--- src/rtl/sisc_seq.sv ---
// sisc_seq: multi-cycle control sequencer for the SISC processor.
//
// A registered FSM (START, FETCH, DECODE, EXECUTE, MEM, WRITEBACK, HALT) steps each
// instruction through its phases. Datapath controls decode combinationally from the
// current state, the opcode and the status flags. opcode/mm/stat are not latched; the
// instruction register upstream holds them stable while the instruction is in flight.
//
// Ports
//   clk        in   system clock, rising-edge active
//   rst_f      in   synchronous active-high reset
//   opcode     in   [3:0] instruction bits [31:28]
//   mm         in   [3:0] instruction bits [27:24], branch condition mask
//   stat       in   [3:0] status flags {N,Z,C,V}
//   ir_load    out  load instruction register
//   pc_write   out  PC update enable
//   pc_sel     out  PC source: 0 = PC+1, 1 = branch target
//   br_sel     out  branch target: 0 = absolute, 1 = PC-relative
//   pc_rst     out  clear PC
//   rb_sel     out  RF read port B: 0 = ir[15:12], 1 = ir[23:20]
//   alu_op     out  [1:0] 00 reg-reg, 01 reg-imm, 10 address add
//   stat_en    out  status register load enable
//   rf_we      out  register-file write enable
//   wb_sel     out  write-back source: 0 = ALU, 1 = memory
//   dm_we      out  data-memory write enable
//   halted     out  high while in HALT
//   instr_cnt  out  [15:0] retired-instruction count, wraps

module sisc_seq (
  input  logic        clk,
  input  logic        rst_f,
  input  logic [3:0]  opcode,
  input  logic [3:0]  mm,
  input  logic [3:0]  stat,
  output logic        ir_load,
  output logic        pc_write,
  output logic        pc_sel,
  output logic        br_sel,
  output logic        pc_rst,
  output logic        rb_sel,
  output logic [1:0]  alu_op,
  output logic        stat_en,
  output logic        rf_we,
  output logic        wb_sel,
  output logic        dm_we,
  output logic        halted,
  output logic [15:0] instr_cnt
);

  localparam logic [3:0] OpNop  = 4'b0000;
  localparam logic [3:0] OpAlu  = 4'b0001;
  localparam logic [3:0] OpAluI = 4'b0010;
  localparam logic [3:0] OpLod  = 4'b0011;
  localparam logic [3:0] OpStr  = 4'b0100;
  localparam logic [3:0] OpBra  = 4'b0101;
  localparam logic [3:0] OpBrr  = 4'b0110;
  localparam logic [3:0] OpBne  = 4'b0111;
  localparam logic [3:0] OpBnr  = 4'b1000;
  localparam logic [3:0] OpHlt  = 4'b1111;

  localparam logic [1:0] AluReg  = 2'b00;
  localparam logic [1:0] AluImm  = 2'b01;
  localparam logic [1:0] AluAddr = 2'b10;

  typedef enum logic [2:0] {
    StStart,
    StFetch,
    StDecode,
    StExec,
    StMem,
    StWb,
    StHalt
  } state_e;

  state_e      state_q, state_d;
  logic [15:0] cnt_q;
  logic        flag_hit, br_taken, br_rel, retire;

  // Branch condition: BRA/BRR take on any masked flag set, BNE/BNR on none set.
  always_comb begin
    flag_hit = |(stat & mm);
    br_taken = 1'b0;
    br_rel   = 1'b0;
    case (opcode)
      OpBra: br_taken = flag_hit;
      OpBrr: begin br_taken = flag_hit;  br_rel = 1'b1; end
      OpBne: br_taken = !flag_hit;
      OpBnr: begin br_taken = !flag_hit; br_rel = 1'b1; end
      default: ;
    endcase
  end

  // Next-state logic
  always_comb begin
    state_d = state_q;
    unique case (state_q)
      StStart:  state_d = StFetch;
      StFetch:  state_d = StDecode;
      StDecode: begin
        case (opcode)
          OpHlt:                       state_d = StHalt;
          OpAlu, OpAluI, OpLod, OpStr: state_d = StExec;
          default:                     state_d = StFetch;
        endcase
      end
      StExec:   state_d = (opcode == OpLod || opcode == OpStr) ? StMem : StWb;
      StMem:    state_d = (opcode == OpStr) ? StFetch : StWb;
      StWb:     state_d = StFetch;
      StHalt:   state_d = StHalt;
      default:  state_d = StStart;
    endcase
  end

  // An instruction retires when it hands control back to FETCH, or enters HALT.
  assign retire = (state_q == StDecode || state_q == StMem || state_q == StWb) &&
                  (state_d == StFetch || state_d == StHalt);

  always_ff @(posedge clk) begin
    if (rst_f) begin
      state_q <= StStart;
      cnt_q   <= 16'h0000;
    end else begin
      state_q <= state_d;
      if (retire) cnt_q <= cnt_q + 16'h0001;
    end
  end

  assign instr_cnt = cnt_q;

  // Output decode
  always_comb begin
    ir_load  = 1'b0;
    pc_write = 1'b0;
    pc_sel   = 1'b0;
    br_sel   = 1'b0;
    pc_rst   = 1'b0;
    rb_sel   = 1'b0;
    alu_op   = AluReg;
    stat_en  = 1'b0;
    rf_we    = 1'b0;
    wb_sel   = 1'b0;
    dm_we    = 1'b0;
    halted   = 1'b0;
    unique case (state_q)
      StStart: pc_rst = 1'b1;
      StFetch: begin
        ir_load  = 1'b1;
        pc_write = 1'b1;
      end
      StDecode: begin
        if (br_taken) begin
          pc_write = 1'b1;
          pc_sel   = 1'b1;
          br_sel   = br_rel;
        end
      end
      StExec: begin
        case (opcode)
          OpAlu:        stat_en = 1'b1;
          OpAluI:       begin alu_op = AluImm; stat_en = 1'b1; end
          OpLod, OpStr: alu_op = AluAddr;
          default: ;
        endcase
      end
      StMem: begin
        alu_op = AluAddr;
        if (opcode == OpStr) begin
          dm_we  = 1'b1;
          rb_sel = 1'b1;
        end
      end
      StWb: begin
        rf_we = 1'b1;
        // Hold the EXECUTE-phase ALU setup so the result stays valid at write-back.
        if (opcode == OpLod) begin
          wb_sel = 1'b1;
          alu_op = AluAddr;
        end else if (opcode == OpAluI) begin
          alu_op = AluImm;
        end
      end
      StHalt:  halted = 1'b1;
      default: ;
    endcase

    // Reset masks every write immediately so an interrupted instruction cannot commit.
    if (rst_f) begin
      ir_load  = 1'b0;
      pc_write = 1'b0;
      pc_sel   = 1'b0;
      br_sel   = 1'b0;
      rb_sel   = 1'b0;
      alu_op   = AluReg;
      stat_en  = 1'b0;
      rf_we    = 1'b0;
      wb_sel   = 1'b0;
      dm_we    = 1'b0;
      pc_rst   = 1'b1;
    end
  end

  logic unused_nop;
  assign unused_nop = (opcode == OpNop);

endmodule

--- config.mk ---
export PLATFORM = ihp-sg13g2
export DESIGN_NAME = sisc_seq
export DESIGN_NICKNAME = d
export VERILOG_FILES = /design/src/rtl/sisc_seq.sv
export SDC_FILE = /design/constraint.sdc
export NUM_CORES = 1
export LEC_CHECK = 0
export ABC_CLOCK_PERIOD_IN_PS = 1550
export BUFFER_PORTS_ARGS = -buffer_cell sg13g2_buf_2
export CAP_MARGIN = 20
export CORE_MARGIN = 20
export CORE_UTILIZATION = 50
export CTS_CLUSTER_DIAMETER = 50
export DETAILED_ROUTE_END_ITERATION = 7
export PLACE_DENSITY_LB_ADDON = 0.25
export SLEW_MARGIN = 20
export SYNTH_ARGS = -nofsm -noshare
export SYNTH_HDL_FRONTEND = slang
export SYNTH_SLANG_ARGS = --single-unit
--- constraint.sdc ---
create_clock -name clk -period 1.55 [get_ports clk]
set_clock_uncertainty 0.15 [all_clocks]
set_input_delay 0.0775 -clock clk [delete_from_list [all_inputs] [get_ports clk]]
set_output_delay 0.0775 -clock clk [all_outputs]
set_load 0.02 [all_outputs]
==> results of run 1 <==
-- Yosys cell counts --
cell type | count | share of area, %
a21oi_1 | 17 | 6.2
buf_1 | 3 | 0.88
or3_2 | 5 | 2.9
a21o_1 | 2 | 1.0
nand2b_1 | 4 | 1.5
a22oi_1 | 7 | 3.1
dfrbpq_1 | 19 | 37
nor3_2 | 1 | 0.66
nor2b_2 | 2 | 1.0
nor3_1 | 5 | 1.8
buf_4 | 2 | 1.2
nor2_1 | 15 | 4.4
a221oi_1 | 1 | 0.58
buf_8 | 5 | 4.7
tiehi | 1 | 0.29
o21ai_1 | 17 | 6.2
nand3_1 | 8 | 2.9
and4_2 | 2 | 1.3
inv_1 | 5 | 1.1
mux2_2 | 1 | 0.80
and4_1 | 3 | 1.8
a21oi_2 | 2 | 1.2
xnor2_1 | 2 | 1.2
nor2_2 | 2 | 0.88
nand2b_2 | 1 | 0.58
or2_1 | 1 | 0.36
or3_1 | 9 | 4.6
nand4_1 | 5 | 2.2
nand3b_1 | 2 | 1.0
and3_1 | 1 | 0.51
nor2b_1 | 4 | 1.5
and2_1 | 4 | 1.5
nand2_1 | 10 | 2.9
-- final timing paths --
kind | slack, ns | start | endpoint
max reg2reg | 0.20 | instr_cnt[2] | instr_cnt[15]
min reg2reg | 0.18 | instr_cnt[11] | instr_cnt[11]
max | 0.09 | rst_f | br_sel
min | 0.14 | opcode[0] | state_q[2]
-- cell type report --
cell class | count | area share [%]
Timing Repair Buffer | 54 | 15.9
Multi-Input combinational cell | 133 | 45.0
Clock inverter | 1 | 0.181
Inverter | 5 | 0.906
Clock buffer | 5 | 2.42
Sequential cell | 19 | 31.0
Tie cell | 19 | 4.59
-- state kept, by name (all words and copies together) (netlist names) --
name / count
instr_cnt: 16
state_q: 3
-- cells by family after synthesis --
logic type | after synthesis
buffers and inverters | 15
AND/OR/NAND/NOR | 84
other | 1
multiplexers | 1
flip-flops | 19
AO/OA/AOI/OAI | 46
XOR/XNOR | 2
-- worst register-to-register path, stage delays in order (launching register included) --
cell and delay (ns):
dfrbpq_1 0.25, and4_1 0.24, and4_2 0.21, nand4_1 0.14, or3_1 0.16, a21oi_2 0.06
-- power breakdown --
part | switching, mW | internal, mW
registers | 0.00707 | 0.673
clock network | 0.109 | 0.120
logic | 0.0751 | 0.0468
total | 0.192 | 0.840
-- stage by stage --
step | hold WS, ns | cell area [sq um] | total power [mW] | setup WS, ns | cells
6_report | 0.144 | 3000 | 1.03 | 0.0937 | 236
5_1_grt | 0.146 | 3000 | 1.07 | 0.0474 | 236
4_1_cts | 0.127 | 3000 | 1.04 | 0.103 | 236
3_5_place_dp | 0.0708 | 2910 | 0.806 | 0.210 | 229
3_3_place_gp | 0.0678 | 2910 | 0.801 | 0.251 | 229
2_1_floorplan | 0.0653 | 2620 | 0.780 | 0.245 | 186
-- layer usage --
metal | track usage (%) | up-vias
Metal1 | - | 737
Metal5 | 0 | -
Metal2 | 16.9 | 624
Metal4 | 0 | 0
Metal3 | 8.30 | 43
==> flow_summary_export.csv, run 1 <==
group,metric,value,unit
pwr,p_leak,110,nW
min_path,whs_path_depth,5,
synth,ys_ff_latch,19,
pwr,peakVddDrop,3.98,mV
global_route,overflow,0,
global_route,antenna_found_initial,0,
clocking,cts_tree,"done",
drt,viasPerCell,5.95,
timing,drv_fanout,0,
timing,fmax,687,MHz
floorplanning,die_h,111,um
clocking,path_clk_slew,0.04,ns
run,drv_cap,0,
final_layout,drive_gt1_share,26.7,%
synth,syn_area,2490,sq um
drt,ant_nets,0,
placement,place_hpwl,4.34,mm
final_layout,ff_latch_area,931,sq um
timing,post-route-min-period,1.46,ns
critical_path,slowest_delay,0.36,ns
clocking,cts_hold_buf,1,
floorplanning,num_rows,17,
critical_path,crit_required,1.32,ns
synth,synth.area.mux_share,0.802,%
final_layout,final_nets,251,
final_layout,fillers,234,
timing,period_share,94.0,%
timing,drv_slew,0,
final_layout,syn2layout_area_growth,20.8,%
drt,firstDrtPassIters,4,
clocking,htreeDepth,2,
synth,ys_warn_count,1,
global_route,grt_pass1_wl,8.23,mm
floorplanning,die_x,111,um
critical_path,startpoint_type,"primary input",
clocking,cts-root-buf,"buf_4",
floorplanning,pin_count,43,
synth,synth_xor_area_share,1.17,%
drt,topRoutingLayerUsed,"Metal4",
drt,initialDrtViolationCount,60,
min_path,hold_path.class,"in2reg",
synth,synth-simple-area-share,34.2,%
clocking,cts.sink_count,19,
critical_path,crit_path_max_fanout,7,
synth,synthCells,168,
placement,gp_congestion,0.492,
floorplanning,die_area,12200,sq um
timing,worst_pin_slew,0.192,ns
synth,synth-compound-area-share,18.2,%
synth,ys_seq_area_share,37.4,%
critical_path,path_buf_inv,4,
global_route,grt_util_all_layers,6.01,%
timing,finalSetupViolations,0,
drt,route.detailed.drc,0,
placement,port_buffers,42,
floorplanning,core,4500,sq um
timing,fin_tns_setup,0,ns
final_layout,mostFrequentLayoutCells,"42 x buf_2, 19 x dfrbpq_1, 19 x tiehi",
critical_path,crit_type,"in2out",
critical_path,cpMaxStageDelayCell,"dlygate4sd3_1",
critical_path,cp.arrival,1.23,ns
global_route,grt_pass1_vias,1334,
drt,wl_metal3,1.97,mm
critical_path,endpoint_kind,"primary output",
critical_path,path_depth,7,
timing,rsz0062_at_grt,"no",
pwr,powerDensity,344,nW/um^2
drt,wl_per_cell,22.1,um
timing,slew_headroom,92.3,%
status,status,"complete, no violations",
drt,wirelength,5.21,mm
final_layout,antenna_cells,0,
final_layout,final_common_cell,"buf_2",
drt,vias,1404,
final_layout,fin_util,66.7,%
floorplanning,start_util,55.2,%
synth,avgSynthCellArea,14.8,sq um
synth,synth_comb_area_leader,"simple AND/OR/NAND/NOR gates",
timing,hold_violations,0,
floorplanning,n_tap_cell,0,
critical_path,reg2reg_depth,5,
drt,wl_metal4,204,um
critical_path,crit_path_cell_trace,"dlygate4sd3_1, buf_2, buf_1, nor3_1, o21ai_1, nor3_1, buf_2",
critical_path,cp_top_family,"buffers and inverters",
global_route,grt_max_degree,9,
drt,metal2_length,3.04,mm
clocking,insertion_delay,0.18,ns
final_layout,multi_input_area,1350,sq um
clocking,clockBufferDepth,2,
clocking,cts_setup_buffers,0,
synth,yosysUniqueCellTypes,33,
clocking,cts_buffers,5,
clocking,cts_resized,0,
Note: power is estimated with default switching activity, not from simulation.
==> inputs of run 2 (changes only) <==
--- a/config.mk
+++ b/config.mk
@@ -5,6 +5,7 @@
 export SDC_FILE = /design/constraint.sdc
 export NUM_CORES = 1
 export LEC_CHECK = 0
+export ABC_AREA = 1
 export ABC_CLOCK_PERIOD_IN_PS = 1550
 export BUFFER_PORTS_ARGS = -buffer_cell sg13g2_buf_2
 export CAP_MARGIN = 20
==> run 2 against run 1 <==
Compared with the run above:
- sequential share of layout area grew 0.49 points
- worst setup slack lost 0.089 ns
- via count shrank 3.2%
- sequential power shrank 0.6%
- area after synthesis shrank 10%
==> flow_summary_export.csv, run 2 <==
group,metric,value,unit
synth,ys_ff_latch,19,
final_layout,final_nets,272,
final_layout,stdcell_area,2980,sq um
synth,syn_area,2240,sq um
pwr,peakVddDrop,1.67,mV
pwr,combPwrFrac,12.5,%
clocking,clockBufferDepth,2,
drt,wl_metal4,225,um
synth,avgSynthCellArea,13.0,sq um
critical_path,cp.arrival,1.46,ns
drt,viasPerCell,5.29,
placement,pre_cts_slack,0.0165,ns
critical_path,startpoint_type,"flip-flop",
critical_path,slowest_delay,0.21,ns
clocking,cts.sink_count,19,
synth,synth_comb_area_leader,"simple AND/OR/NAND/NOR gates",
final_layout,mostFrequentLayoutCells,"48 x buf_2, 26 x nand2_1, 21 x inv_1",
timing,fin_tns_setup,0,ns
min_path,hold_path.class,"in2reg",
placement,dp.cells,232,
timing,worst_pin_slew,0.191,ns
clocking,htreeDepth,2,
drt,firstDrtPassIters,4,
status,status,"complete, no violations",
placement,port_buffers,42,
synth,synth-simple-area-share,44.5,%
final_layout,final_cells,257,
clocking,cts_buffers,5,
pwr,power,0.971,mW
pwr,powerDensity,326,nW/um^2
timing,timing.final.ws_setup,0.00498,ns
pwr,p_leak,80.9,nW
critical_path,crit_required,1.46,ns
final_layout,drive_gt1_share,32.3,%
floorplanning,die_x,107,um
placement,post_dp_cell_area,2750,sq um
global_route,grt_pass1_vias,1297,
floorplanning,pin_count,43,
timing,post-route-min-period,1.55,ns
timing,period_share,99.7,%
critical_path,endpoint_kind,"flip-flop",
timing,slew_headroom,92.4,%
drt,wl_per_cell,19.5,um
final_layout,fillers,205,
critical_path,crit_path_cell_trace,"inv_4, nand2_2, nor2_2, nand3_1, nand2_1, nand2_2, nand2_2, nand2_2, buf_2, inv_2, nand2_2, nor3_2, nor2_1, nor3_1",
synth,yosysMostFrequentCell,"nand2_1",
clocking,path_clk_slew,0.07,ns
timing,hold_slack,0.112,ns
floorplanning,die_h,107,um
timing,drv_fanout,0,
final_layout,syn2layout_area_growth,33.0,%
synth,synth_xor_area_share,0.649,%
drt,route.detailed.drc,0,
floorplanning,core,4040,sq um
synth,synth_top_flop_cell,"dfrbpq_1",
placement,place_hpwl,3.92,mm
critical_path,crit_path_max_fanout,8,
final_layout,largest_register_ffs,16,
final_layout,antenna_cells,0,
timing,rsz0062_at_grt,"yes",
final_layout,fin_util,73.7,%
timing,hold_violations,0,
global_route,overflow,0,
global_route,grt_util_all_layers,6.44,%
floorplanning,die_area,11400,sq um
drt,wirelength,5.00,mm
timing,fmax,647,MHz
clocking,cts_tree,"done",
run,drv_cap,0,
global_route,antenna_found_initial,0,
synth,synthTopCellsByCount,"27 x nand2_1, 24 x nor2_1, 22 x inv_1, 19 x dfrbpq_1, 17 x nor3_1",
global_route,grt_pass1_wl,7.97,mm
drt,initialDrtViolationCount,86,
pwr,power.switching,0.188,mW
clocking,cts-root-buf,"buf_2",
drt,wl_metal3,2.19,mm
synth,synth_top_area_cell,"dfrbpq_1",
critical_path,cp_common_cell,"nand2_2",
timing,finalSetupViolations,0,
drt,metal2_length,2.59,mm
pwr,clockPowerShare,17.9,%
floorplanning,n_tap_cell,0,
drt,ant_nets,0,
synth,yosys-top-cells-area,"dfrbpq_1 42%, nand2_1 8.8%, nor2_1 7.8%",
pwr,internal-power,0.783,mW
critical_path,cpMaxStageDelayCell,"dfrbpq_2",
synth,synth.area.mux_share,0,%
critical_path,crit_type,"reg2reg",
pwr,p_sw_share,19.3,%
placement,gp_congestion,0.580,
synth,ys_warn_count,1,
timing,drv_slew,0,
synth,synthCells,172,
synth,synth-compound-area-share,4.95,%
floorplanning,start_util,55.4,%
floorplanning,num_rows,16,
synth,post-synth-top-area-fraction,41.6,%
global_route,grt_max_degree,9,
final_layout,final_common_cell,"buf_2",
synth,ys_seq_area_share,41.6,%
pwr,pwr-share-seq,69.6,%
drt,vias,1359,
synth,yosysUniqueCellTypes,25,
clocking,insertion_delay,0.20,ns
-- run 2: area by class of cell --
type / count / area [sq um] / area share [%]
multi-input cells: 123 / 1140 / 38.3
flip-flops and latches: 19 / 936 / 31.5
repair buffers: 64 / 552 / 18.5
inverters: 26 / 160 / 5.37
tie cells: 19 / 138 / 4.63
clock buffers: 5 / 45.4 / 1.52
clock inverters: 1 / 5.44 / 0.183
-- run 2: logic make-up after synthesis --
kind of cell | Yosys count
AO/OA/AOI/OAI | 11
XOR/XNOR | 1
buffers and inverters | 29
flip-flops | 19
other | 1
AND/OR/NAND/NOR | 111
-- run 2: timing repair --
| item | CTS | global route |
|---|---|---|
| hold buffers | 1 | 0 |
| setup buffers | 3 | 15 |
| gates resized for setup | 1 | 10 |
| pin swaps | 1 | 7 |
| endpoints found under the hold margin | 2 | 0 |
| endpoints found under the setup margin | 1 | 13 |
-- run 2: worst paths after layout --
kind | startpoint | end | slack [ns] | cells past startpoint
setup reg to reg | state_q[2] | instr_cnt[4] | 0.005 | 14
hold / removal | opcode[2] | state_q[2] | 0.11 | 5
hold reg to reg | instr_cnt[14] | instr_cnt[14] | 0.18 | 2
setup / recovery | state_q[2] | instr_cnt[4] | 0.005 | 14
-- run 2: layer usage --
metal   part of all wire, %  global-route usage, %
Metal2                   52                   16.9
Metal3                   44                   9.76
Metal4                  4.5                      0
Metal5                    0                      0
-- run 2: power groups by stage --
stage                     combinational (mW)  clock (mW)  sequential [mW]
final                                  0.121       0.174            0.676
after global routing                   0.135       0.201            0.675
after detailed placement               0.104           0            0.687
after CTS                              0.107       0.179            0.675
after floorplan                       0.0674           0            0.686
after global placement                 0.101           0            0.686
-- run 2: critical path, delay by kind of cell, from the launching register on --
family,cells,cell delay (ns)
simple gates,11,0.86
flops,1,0.21
buf+inv,3,0.19
